--- src/rtl/hba_arbiter.sv ---
// hba_arbiter: four-master round-robin bus arbiter with hold-limit revocation.
// A grant lasts until the master lets go (request and select both low) or,
// once it has held the bus HOLD_LIMIT cycles, until the next transfer
// acknowledge while another master is waiting. Every handover passes through
// one RELEASE cycle and one IDLE cycle with the bus parked at zero.
module hba_arbiter #(
    parameter int DBUS_WIDTH = 8,
    parameter int ADDR_WIDTH = 12,
    parameter int HOLD_LIMIT = 16
) (
    input  logic                    hba_clk,
    input  logic                    hba_reset,
    input  logic [3:0]              master_request,
    input  logic [3:0]              master_rnw,
    input  logic [3:0]              master_select,
    input  logic [4*ADDR_WIDTH-1:0] master_abus,
    input  logic [4*DBUS_WIDTH-1:0] master_dbus,
    input  logic                    hba_xferack,
    output logic [3:0]              master_grant,
    output logic [3:0]              master_xferack,
    output logic                    hba_rnw,
    output logic                    hba_select,
    output logic [ADDR_WIDTH-1:0]   hba_abus,
    output logic [DBUS_WIDTH-1:0]   hba_dbus
);

    localparam int HW = $clog2(HOLD_LIMIT + 1);
    localparam logic [HW-1:0] HOLD_MAX = HW'(HOLD_LIMIT);

    typedef enum logic [1:0] {IDLE, GRANT, RELEASE} state_t;

    state_t          state, state_nxt;
    logic [3:0]      grant_nxt;
    logic [1:0]      gidx, gidx_nxt;
    logic [1:0]      last_grant, last_nxt;
    logic [HW-1:0]   hold_cnt, hold_nxt;
    logic [1:0]      winner, cand;
    logic            found;
    logic            others;
    logic            release_vol, release_force;

    // Round-robin search starting one past the last released master, with wrap.
    always_comb begin
        winner = last_grant + 2'd1;
        cand   = '0;
        found  = 1'b0;
        for (int i = 1; i <= 4; i++) begin
            cand = last_grant + 2'(i);
            if (!found && master_request[cand]) begin
                winner = cand;
                found  = 1'b1;
            end
        end
    end

    // Release conditions; the forced one needs an ack so an in-flight
    // transfer is never cut short.
    always_comb begin
        others        = |(master_request & ~master_grant);
        release_vol   = !master_request[gidx] && !master_select[gidx];
        release_force = hba_xferack && (hold_cnt >= HOLD_MAX) && others;
    end

    // Next-state and next-register logic for the arbitration FSM.
    always_comb begin
        state_nxt = state;
        grant_nxt = master_grant;
        gidx_nxt  = gidx;
        last_nxt  = last_grant;
        hold_nxt  = hold_cnt;
        case (state)
            IDLE: begin
                grant_nxt = 4'b0000;
                if (found) begin
                    grant_nxt = 4'b0001 << winner;
                    gidx_nxt  = winner;
                    hold_nxt  = '0;
                    state_nxt = GRANT;
                end
            end
            GRANT: begin
                if (hold_cnt < HOLD_MAX) hold_nxt = hold_cnt + HW'(1);
                if (release_vol || release_force) begin
                    grant_nxt = 4'b0000;
                    last_nxt  = gidx;
                    state_nxt = RELEASE;
                end
            end
            RELEASE: begin
                grant_nxt = 4'b0000;
                state_nxt = IDLE;
            end
            default: begin
                grant_nxt = 4'b0000;
                state_nxt = IDLE;
            end
        endcase
    end

    // State and grant registers; reset parks the pointer so master 0 wins first.
    always_ff @(posedge hba_clk) begin
        if (hba_reset) begin
            state        <= IDLE;
            master_grant <= 4'b0000;
            gidx         <= 2'd0;
            last_grant   <= 2'd3;
            hold_cnt     <= '0;
        end else begin
            state        <= state_nxt;
            master_grant <= grant_nxt;
            gidx         <= gidx_nxt;
            last_grant   <= last_nxt;
            hold_cnt     <= hold_nxt;
        end
    end

    // Bus mux follows the granted master; parked at zero with no grant.
    always_comb begin
        hba_rnw    = 1'b0;
        hba_select = 1'b0;
        hba_abus   = '0;
        hba_dbus   = '0;
        if (state == GRANT) begin
            hba_rnw    = master_rnw[gidx];
            hba_select = master_select[gidx];
            hba_abus   = master_abus[gidx*ADDR_WIDTH +: ADDR_WIDTH];
            hba_dbus   = master_dbus[gidx*DBUS_WIDTH +: DBUS_WIDTH];
        end
    end

    // Acks only reach the granted master; stray acks with no grant vanish.
    always_comb begin
        master_xferack = {4{hba_xferack}} & master_grant;
    end

endmodule

--- config.mk ---
export PLATFORM = asap7
export DESIGN_NAME = hba_arbiter
export DESIGN_NICKNAME = d
export VERILOG_FILES = /design/src/rtl/hba_arbiter.sv
export SDC_FILE = /design/constraint.sdc
export NUM_CORES = 1
export LEC_CHECK = 0
export ABC_AREA = 1
export ABC_CLOCK_PERIOD_IN_PS = 310
export BUFFER_PORTS_ARGS = -buffer_cell BUFx2_ASAP7_75t_R
export CORE_AREA = 1 1 9.1 9.3
export CORNER = BC
export DETAILED_ROUTE_END_ITERATION = 16
export DIE_AREA = 0 0 10.1 10.3
export PLACE_DENSITY = 0.93
export SYNTH_ARGS = -nofsm -noshare
export SYNTH_HDL_FRONTEND = slang
export SYNTH_SLANG_ARGS = --single-unit
export TNS_END_PERCENT = 10
--- constraint.sdc ---
# times in ps, capacitances in fF
create_clock -name hba_clk -period 310 [get_ports hba_clk]
set_input_delay 31 -clock hba_clk [delete_from_list [all_inputs] [get_ports hba_clk]]
set_output_delay 31 -clock hba_clk [all_outputs]
set_load 1 [all_outputs]
==> results of run 1 <==
-- cell usage in the layout, fill, tap and decap left out, drive strengths merged, types with 2 or more instances in the layout --
| cell type | count |
|---|---|
| AO21 | 5 |
| NOR3 | 4 |
| AOI21 | 14 |
| NAND3 | 2 |
| INV | 21 |
| NAND2 | 22 |
| AO22 | 2 |
| AND2 | 8 |
| OAI22 | 2 |
| AND3 | 4 |
| BUF | 133 |
| OA21 | 116 |
| NOR2 | 28 |
| OAI21 | 15 |
| DFFHQN | 15 |
-- layout make-up --
type,count,area [µm²],area share
clock buffers,4,0.292,0.00720
inverters,21,0.977,0.0241
multi-input cells,226,23.6,0.584
flip-flops and latches,15,4.37,0.108
well taps,60,1.75,0.0432
repair buffers,129,9.48,0.234
-- power by group --
part,switching [mW],internal [mW],leakage (nW)
logic,0.409,0.408,23.0
registers,0.0256,0.112,2.37
clock network,0.0250,0.0172,0.174
total,0.459,0.538,25.5
-- Yosys cell counts --
library cell / number / area share
NOR3x1: 4 / 0.021
AO21x1: 5 / 0.014
NOR2x1: 24 / 0.069
NAND2x1: 21 / 0.060
NAND2x2: 1 / 0.0048
OAI21x1: 15 / 0.057
BUFx2: 16 / 0.038
OA21x2: 116 / 0.39
BUFx12f: 1 / 0.0086
AOI211x1: 1 / 0.0057
INVx1: 19 / 0.027
AND2x2: 8 / 0.023
INVx4: 1 / 0.0029
XNOR2x2: 1 / 0.0052
BUFx6f: 1 / 0.0048
NAND3x1: 1 / 0.0052
OA211x2: 1 / 0.0038
NAND3x2: 1 / 0.0095
DFFHQNx1: 15 / 0.14
AO22x1: 2 / 0.0086
NOR2x2: 4 / 0.019
AOI21x1: 14 / 0.053
AND3x1: 4 / 0.011
XOR2x1: 1 / 0.0057
INVx2: 1 / 0.0019
OAI22x1: 2 / 0.0095
-- worst register-to-register path, stage delays in order (launching register included) --
cell and delay [ps]:
DFFHQNx1 64, BUFx3 28, XNOR2x2 36, OAI21x1 13
NAND2x2 16, NAND3x2 19, OAI21x1 26, INVx4 13
NOR2x2 17, AO21x1 23, NOR2x1 8
-- through the flow --
| step | power (mW) | cell area [µm²] |
|---|---|---|
| 6_report | 0.997 | 40.5 |
| 3_5_place_dp | 0.957 | 40.2 |
| 3_3_place_gp | 0.946 | 40.2 |
| 4_1_cts | 0.997 | 40.5 |
| 2_1_floorplan | 0.841 | 30.6 |
| 5_1_grt | 1.03 | 40.5 |
-- flip-flops by register name, indices dropped and copies added, names as in the netlist --
| signal | flops |
|---|---|
| gidx | 2 |
| master_grant | 4 |
| state | 2 |
| hold_cnt | 5 |
| last_grant | 2 |
-- routing by layer --
metal  up-vias  track usage
M1        1200            -
M2        1526        0.226
M3         247        0.175
M4          50       0.0279
M5           0       0.0413
M6           0            0
M7           -            0
-- worst paths after layout --
check | startpoint | to | slack (ps) | depth (start not counted)
worst max-delay path | last_grant[0] | hold_cnt[0] | 39 | 10
worst min-delay path | hba_reset | master_grant[3] | 11 | 2
worst max register to register | last_grant[0] | hold_cnt[0] | 39 | 10
worst min register to register | hold_cnt[1] | hold_cnt[1] | 40 | 1
-- kinds of logic (layout without fill, tap and decap cells) --
kind of cell | after synthesis | count (layout) | synth area share
AND/OR/NAND/NOR | 68 | 68 | 0.223
flip-flops | 15 | 15 | 0.143
buffers and inverters | 39 | 154 | 0.0835
XOR/XNOR | 2 | 2 | 0.0110
AO/OA/AOI/OAI | 156 | 156 | 0.540
==> flow_summary.yaml, run 1 <==
cts:
  clock_path_buffers: 2
  ctsResizeCount: 0
  post-cts-setup-buffers: 0
  clk_slew_on_worst_s_h_paths_ps: 22
  clock_latency_reported_for_the_late_side_of_the_worst_skew_pair_ps: 33
  cts-htree-levels: 1
  root_buffer: "BUFx2"
  tritoncts_buffer_count: 3
  cts_tree: "built"
  cts.sink_count: 15
  hold_buffers: 0
floorplanning:
  die-height_um: 10.3
  chipWidth_um: 10.1
  placeableCoreArea_um2: 65.2
  floorplan.rows: 30
  ioPinCount: 125
  start_util: 0.469
  floorplan.die_area_um2: 104
cells_and_area:
  syn_to_final_growth_pct: 32.5
  drive_above_1_share: 0.676
  antenna_cells: 0
  instances_no_fill: 455
  n_fill_cell: 355
  layout.nets: 491
  layout.core_utilization: 0.622
drt:
  vias_per_cell: 6.64
  final_routed_wire_length_divided_by_cell_count_um: 1.85
  drt_iter0_drc: 75
  remaining_drc_errors: 0
  via_count: 3023
  drt_pass1_iterations: 2
  wirelength_m2_um: 290
  dr_wl_m4_um: 136
  drt_wl_total_um: 841
  routed.top_layer: "M5"
  m3_wirelength_from_detailed_routing_um: 364
  ant_nets: 0
sta:
  final_hold_slack_ps: 10.7
  setup_ws_ps: 39.3
  period_share: 0.873
  timing_limited_maximum_frequency_mhz: 3690
  timing_hold_violations_final: 0
  finalSetupTns_ps: 0
  final_max_slew_viol_count: 0
  slew_at_the_pin_closest_to_its_max_slew_limit_ps: 98.2
  rsz0062_at_grt: "false"
  setup_violations: 0
  skew_ps: 2.91
  final.min_clock_period_ps: 271
  slew-limit-headroom: 0.693
synth:
  synth_seq_area_share: 0.143
  post_synthesis_instance_total: 280
  synth_warnings: 1
  syn-mean-instance-area_um2: 0.109
  ys_seq_elements: 15
  synthesis.nets: 375
  number_of_different_library_cells_in_the_post_synthesis_netlist: 26
  mappedNetlistArea_um2: 30.6
place:
  place.detailed.hpwl_um: 708
  routabilityCongestion: 0.537
  place.port_buffers: 124
  dpl_worst_slack_ps: 39.7
  numPlacedInstances: 451
grt:
  grt_max_degree: 49
  grt_pass1_vias: 2886
  globalRouteTotalUtil: 0.0959
  total_congestion_overflow: 0
  grt_first_pass_wirelength_um: 1320
status:
  status: "finished clean"
setup_path:
  crit_type: "reg -> reg"
  cpMaxStageDelayCell: "DFFHQNx1"
  worst_ep_required_time_ps: 335
  timing.critical_path.arrival_ps: 296
  worstSetupStartpointType: "flop"
  crit_family: "flip-flops"
  critical_path.most_common_cell: "OAI21x1"
  crit_buf_inv: 2
  timing.critical_path.slowest_cell_delay_ps: 64
  critPathMaxFanout: 8
  setup.worst_path.end_class: "flop"
  crit_path_cell_trace: "BUFx3, XNOR2x2, OAI21x1, NAND2x2, NAND3x2, OAI21x1, INVx4, NOR2x2, AO21x1, NOR2x1"
job:
  cap_violations: 0
hold_path:
  timing.hold.worst.class: "in -> reg"
power:
  p_leak_nw: 25.5
  power.ir.vdd_worst_mv: 5.09
  power_per_cell_area_mw_per_mm2: 24600
(Power assumes the default switching activity.)
==> run 2: changes to the inputs <==
--- a/config.mk
+++ b/config.mk
@@ -8,11 +8,12 @@
 export ABC_AREA = 1
 export ABC_CLOCK_PERIOD_IN_PS = 310
 export BUFFER_PORTS_ARGS = -buffer_cell BUFx2_ASAP7_75t_R
-export CORE_AREA = 1 1 9.1 9.3
+export CORE_AREA = 1 1 9 9.2
 export CORNER = BC
+export CTS_BUF_LIST = BUFx8_ASAP7_75t_R
 export DETAILED_ROUTE_END_ITERATION = 16
-export DIE_AREA = 0 0 10.1 10.3
-export PLACE_DENSITY = 0.93
+export DIE_AREA = 0 0 10 10.2
+export PLACE_DENSITY = 0.95
 export SYNTH_ARGS = -nofsm -noshare
 export SYNTH_HDL_FRONTEND = slang
 export SYNTH_SLANG_ARGS = --single-unit
==> run 2 against run 1 <==
Sequential share of layout area fell by 0.077 points. Utilization up 1.3 points. Design area is 0.72% higher. Flip-flop and latch count stayed put. Final cell count unchanged. Clock-buffer cell count fell by 1. Non-clock buffer count is the same. Total power increased by 3.3%. Clock power up 69%. Highest routed layer unchanged.
==> flow_summary.yaml, run 2 (synthesis results as in run 1) <==
sta:
  final.min_clock_period_ps: 258
  skew_ps: 0.873
  period_share: 0.833
  slew_at_the_pin_closest_to_its_max_slew_limit_ps: 97.1
  slew-limit-headroom: 0.697
  final_max_slew_viol_count: 0
  finalSetupTns_ps: 0
  timing_hold_violations_final: 0
  timing_limited_maximum_frequency_mhz: 3870
  setup_violations: 0
  rsz0062_at_grt: "false"
floorplanning:
  floorplan.rows: 30
  placeableCoreArea_um2: 64.3
  die-height_um: 10.2
  floorplan.die_area_um2: 102
  start_util: 0.476
  chipWidth_um: 10
  ioPinCount: 125
grt:
  grt_pass1_vias: 2971
  globalRouteTotalUtil: 0.0991
  grt_max_degree: 49
  grt_first_pass_wirelength_um: 1310
  total_congestion_overflow: 0
drt:
  m3_wirelength_from_detailed_routing_um: 376
  drt_pass1_iterations: 3
  remaining_drc_errors: 0
  drt_wl_total_um: 835
  routed.top_layer: "M5"
  final_routed_wire_length_divided_by_cell_count_um: 1.84
  vias_per_cell: 6.62
  drt_iter0_drc: 52
  via_count: 3012
  dr_wl_m4_um: 122
  wirelength_m2_um: 293
  ant_nets: 0
cts:
  clock_latency_reported_for_the_late_side_of_the_worst_skew_pair_ps: 33
  ctsResizeCount: 0
  cts_tree: "built"
  clock_path_buffers: 2
  cts-htree-levels: 1
  hold_buffers: 0
  tritoncts_buffer_count: 3
  cts.sink_count: 15
  post-cts-setup-buffers: 0
  root_buffer: "BUFx8"
  clk_slew_on_worst_s_h_paths_ps: 10
power:
  finalPower_mw: 1.03
  power_per_cell_area_mw_per_mm2: 25200
  p_leak_nw: 25.9
  power.ir.vdd_worst_mv: 5.64
setup_path:
  crit_buf_inv: 2
  cpMaxStageDelayCell: "DFFHQNx1"
  critical_path.most_common_cell: "NOR2x2"
  critical_path.reg2reg.startpoint: "last_grant[0]"
  critPathMaxFanout: 8
  timing.critical_path.arrival_ps: 284
  cell_depth_of_the_worst_flop_to_flop_path: 10
  r2r_end: "hold_cnt[2]"
  crit_path_cell_trace: "BUFx3, NAND2x1, AOI21x1, NOR2x2, NAND3x2, OAI21x1, INVx4, NOR2x2, OA21x2, NOR2x2"
  worstSetupStartpointType: "flop"
  timing.critical_path.slowest_cell_delay_ps: 56
  worst_ep_required_time_ps: 336
  reg2reg_slack_ps: 52
  crit_type: "reg -> reg"
  crit_family: "simple AND/OR/NAND/NOR gates"
  setup.worst_path.end_class: "flop"
status:
  status: "finished clean"
cells_and_area:
  syn_to_final_growth_pct: 33.5
  mostFrequentLayoutCell: "BUFx2"
  layout.nets: 491
  multiInputGateArea_um2: 23.6
  largest_reg_flops: 5
  top_library_cells_by_usage_in_the_layout_fill_and_taps_aside: "BUFx2 (124), OA21x2 (116), NOR2x1 (24), NAND2x1 (21), INVx1 (19)"
  layout.core_utilization: 0.635
  register_bank_with_the_most_flops: "hold_cnt"
  sequential_area_um2: 4.37
  antenna_cells: 0
  top_registers: "hold_cnt x5, master_grant x4"
  drive_above_1_share: 0.676
  n_fill_cell: 328
place:
  place.port_buffers: 124
  routabilityCongestion: 0.544
  place.detailed.hpwl_um: 691
hold_path:
  timing.hold.worst_path_depth: 2
  hold_path_end: "master_grant[1]"
  timing.hold.worst.class: "in -> reg"
  hold_start: "hba_reset"
job:
  cap_violations: 0
## run 2: cell types whose count changed in the layout (fill, tap and decap cells not counted)
cell,change
INVx2,+1
BUFx2,-4
BUFx8,+3
## run 2: stage by stage
stage / hold WS, ps / area [µm²] / std cells / worst slack (ps)
after detailed placement: 40.4 / 40.2 / 451 / 49.6
after floorplan: 38.3 / 30.6 / 280 / 76.5
after global placement: 39.3 / 40.2 / 451 / 57.9
after global routing: 13.6 / 40.8 / 455 / 45.5
final: 13.1 / 40.8 / 455 / 51.9
after CTS: 13.3 / 40.8 / 455 / 54.3
## run 2: area by class of cell
cell class,instances,area share
clock buffer,3,0.0129
clock inverter,1,0.00143
inverter,21,0.0239
multi-input combinational,226,0.579
sequential,15,0.107
tap,60,0.0429
timing repair buffer,129,0.232
## run 2: power breakdown
group	internal, mW	total [mW]	switching [mW]	leakage (nW)
registers	0.113	0.136	0.0234	2.37
clock network	0.0448	0.0713	0.0265	0.489
logic	0.408	0.822	0.413	23.0
total	0.566	1.03	0.463	25.9
## run 2: metal layers
| layer | global-route usage | vias up |
|---|---|---|
| M1 | - | 1200 |
| M2 | 0.212 | 1553 |
| M3 | 0.202 | 212 |
| M4 | 0.0389 | 47 |
| M5 | 0.0261 | 0 |
| M6 | 0 | 0 |
| M7 | 0 | - |
## run 2: worst reg2reg max path, delay by kind of cell (launching register included)
| family | cells | stage delay [ps] |
|---|---|---|
| buf+inv | 2 | 41 |
| flops | 1 | 56 |
| simple gates | 5 | 86 |
| compound gates | 3 | 68 |
## run 2: how the worst max path moves through the flow
stage               cells past startpoint           from           to
global route                           10  last_grant[0]  hold_cnt[2]
global placement                       10  last_grant[0]  hold_cnt[3]
floorplan                              10  last_grant[0]  hold_cnt[3]
CTS                                    10  last_grant[0]  hold_cnt[2]
finish                                 10  last_grant[0]  hold_cnt[2]
detailed placement                     10  last_grant[0]  hold_cnt[2]
==> run 3: changes to the inputs <==
--- a/config.mk
+++ b/config.mk
@@ -6,14 +6,14 @@
 export NUM_CORES = 1
 export LEC_CHECK = 0
 export ABC_AREA = 1
-export ABC_CLOCK_PERIOD_IN_PS = 310
+export ABC_CLOCK_PERIOD_IN_PS = 210
 export BUFFER_PORTS_ARGS = -buffer_cell BUFx2_ASAP7_75t_R
-export CORE_AREA = 1 1 9 9.2
+export CORE_AREA = 1 1 9.5 9.7
 export CORNER = BC
 export CTS_BUF_LIST = BUFx8_ASAP7_75t_R
 export DETAILED_ROUTE_END_ITERATION = 16
-export DIE_AREA = 0 0 10 10.2
-export PLACE_DENSITY = 0.95
+export DIE_AREA = 0 0 10.5 10.7
+export PLACE_DENSITY = 0.9
 export SYNTH_ARGS = -nofsm -noshare
 export SYNTH_HDL_FRONTEND = slang
 export SYNTH_SLANG_ARGS = --single-unit
==> constraint.sdc (replaced) <==
# times in ps, capacitances in fF
create_clock -name hba_clk -period 210 [get_ports hba_clk]
set_input_delay 21 -clock hba_clk [delete_from_list [all_inputs] [get_ports hba_clk]]
set_output_delay 21 -clock hba_clk [all_outputs]
set_load 1 [all_outputs]
==> run 3 against run 2 <==
The run now ends with setup timing unresolved. Hold slack worse by 12 ps. Via count rose by 4.6%. Highest routed layer unchanged. Die area is 10% higher. Fmax up 20%. First-iteration DRC count up 58%. Critical path type unchanged. Design area up 7.8%. Sequential share of layout area down 0.74 points. Largest power group unchanged. Final cell count up 6.6%. Clock power is 56% higher.
==> flow_summary.yaml, run 3 (synthesis results as in run 1) <==
sta:
  slew-limit-headroom: 0.787
  final_max_slew_viol_count: 0
  setup_violations: 8
  setup_ws_ps: -5.45
  timing_limited_maximum_frequency_mhz: 4640
  rsz0062_at_grt: "true"
  final.min_clock_period_ps: 215
  skew_ps: 1.54
  timing_hold_violations_final: 0
  final_hold_slack_ps: 1.33
  period_share: 1.03
  slew_at_the_pin_closest_to_its_max_slew_limit_ps: 68.2
drt:
  ant_nets: 0
  final_routed_wire_length_divided_by_cell_count_um: 1.84
  drt_pass1_iterations: 2
  via_count: 3150
  drt_wl_total_um: 890
  remaining_drc_errors: 0
  vias_per_cell: 6.49
  drt_iter0_drc: 82
power:
  sequentialPowerShare: 0.119
  finalPower_mw: 1.69
  power.ir.vdd_worst_mv: 8.93
  power_per_cell_area_mw_per_mm2: 38500
  internal-power_mw: 0.967
  share_comb_of_total_power: 0.815
  switching_power_mw: 0.728
  power.share.clock: 0.066
  p_leak_nw: 29.2
  switching_share: 0.430
cells_and_area:
  top_registers: "hold_cnt x5, master_grant x4"
  antenna_cells: 0
  multiInputGateArea_um2: 23.8
  syn_to_final_growth_pct: 43.8
  mostFrequentLayoutCell: "BUFx2"
  top_library_cells_by_usage_in_the_layout_fill_and_taps_aside: "BUFx2 (124), OA21x2 (116), BUFx3 (25), NOR2x1 (24), NAND2x1 (20)"
  register_bank_with_the_most_flops: "hold_cnt"
  layout.core_utilization: 0.624
  sequential_area_um2: 4.39
  largest_reg_flops: 5
  layout.nets: 519
  drive_above_1_share: 0.707
  instances_no_fill: 485
  n_fill_cell: 399
setup_path:
  setup.worst_path.end_class: "flop"
  worst_ep_required_time_ps: 235
  crit_type: "reg -> reg"
  timing.critical_path.arrival_ps: 240
  critPathMaxFanout: 8
  worstSetupStartpointType: "flop"
status:
  failed_checks: "setup timing"
  status: "finished with violations"
grt:
  grt_first_pass_wirelength_um: 1390
  grt_max_degree: 38
  total_congestion_overflow: 0
  globalRouteTotalUtil: 0.0942
  grt_pass1_vias: 3055
floorplanning:
  ioPinCount: 125
  placeableCoreArea_um2: 70.5
  chipWidth_um: 10.5
  start_util: 0.434
  floorplan.die_area_um2: 112
  die-height_um: 10.7
  floorplan.rows: 31
cts:
  cts.sink_count: 15
  root_buffer: "BUFx8"
  tritoncts_buffer_count: 3
  clock_latency_reported_for_the_late_side_of_the_worst_skew_pair_ps: 34
  clk_slew_on_worst_s_h_paths_ps: 11
  hold_buffers: 0
  cts-htree-levels: 1
  clock_path_buffers: 2
  cts_tree: "built"
hold_path:
  timing.hold.worst.class: "in -> reg"
place:
  numPlacedInstances: 478
  routabilityCongestion: 0.554
  place.detailed.hpwl_um: 740
  dpl_worst_slack_ps: -9.72
  place.port_buffers: 124
job:
  cap_violations: 0
-- run 3: power by group through the flow --
| stage | sequential, mW | clock, mW | combinational, mW |
|---|---|---|---|
| 6_report | 0.202 | 0.111 | 1.38 |
| 5_1_grt | 0.204 | 0.115 | 1.43 |
| 4_1_cts | 0.201 | 0.112 | 1.36 |
| 3_5_place_dp | 0.204 | 0 | 1.34 |
| 3_3_place_gp | 0.203 | 0 | 1.32 |
| 2_1_floorplan | 0.201 | 0 | 1.04 |
-- run 3: per-stage QoR --
stage	setup TNS (ps)	area [µm²]
after floorplan	-146	30.6
after global placement	-27.8	42.7
after detailed placement	-72.6	42.7
after CTS	-23.4	43.7
after global routing	-81.5	44.0
final	-25.0	44.0
-- run 3: final timing paths --
check	start	to	slack, ps	cells past startpoint
worst max-delay path	last_grant[0]	master_grant[1]	-5	11
worst min-delay path	hba_reset	master_grant[3]	1	2
worst max register to register	last_grant[0]	master_grant[1]	-5	11
worst min register to register	hold_cnt[1]	hold_cnt[1]	41	1
-- run 3: routing by layer --
metal	wire [µm]	vias to the layer above	GRT usage
M3	396	228	0.184
M7	0	-	0
M5	32	0	0.0222
M6	0	0	0
M1	-	1257	-
M4	134	37	0.0332
M2	327	1628	0.217
-- run 3: repair_timing --
| action | 4_1_cts | 5_1_grt |
|---|---|---|
| pin swaps | 12 | 4 |
| setup buffers | 2 | 1 |
| gates cloned | 0 | 0 |
| setup endpoints to repair | 23 | 32 |
| resized for setup | 5 | 8 |
-- run 3: area by class of cell --
class | count | share of cell area
inverter | 21 | 0.0229
multi-input combinational | 226 | 0.540
clock inverter | 1 | 0.00199
sequential | 15 | 0.0998
tap | 62 | 0.0411
timing repair buffer | 157 | 0.282
clock buffer | 3 | 0.0119
-- run 3: critical path, stage by stage, from the launching register on --
cell and delay [ps]:
DFFHQNx2 45, BUFx6f 18, XNOR2x2 30, BUFx3 16
NAND2x1 10, NAND2x1 12, NOR2x1 13, AND3x1 24
INVx1 10, OAI21x1 9, NAND2x1 10, AOI21x1 9
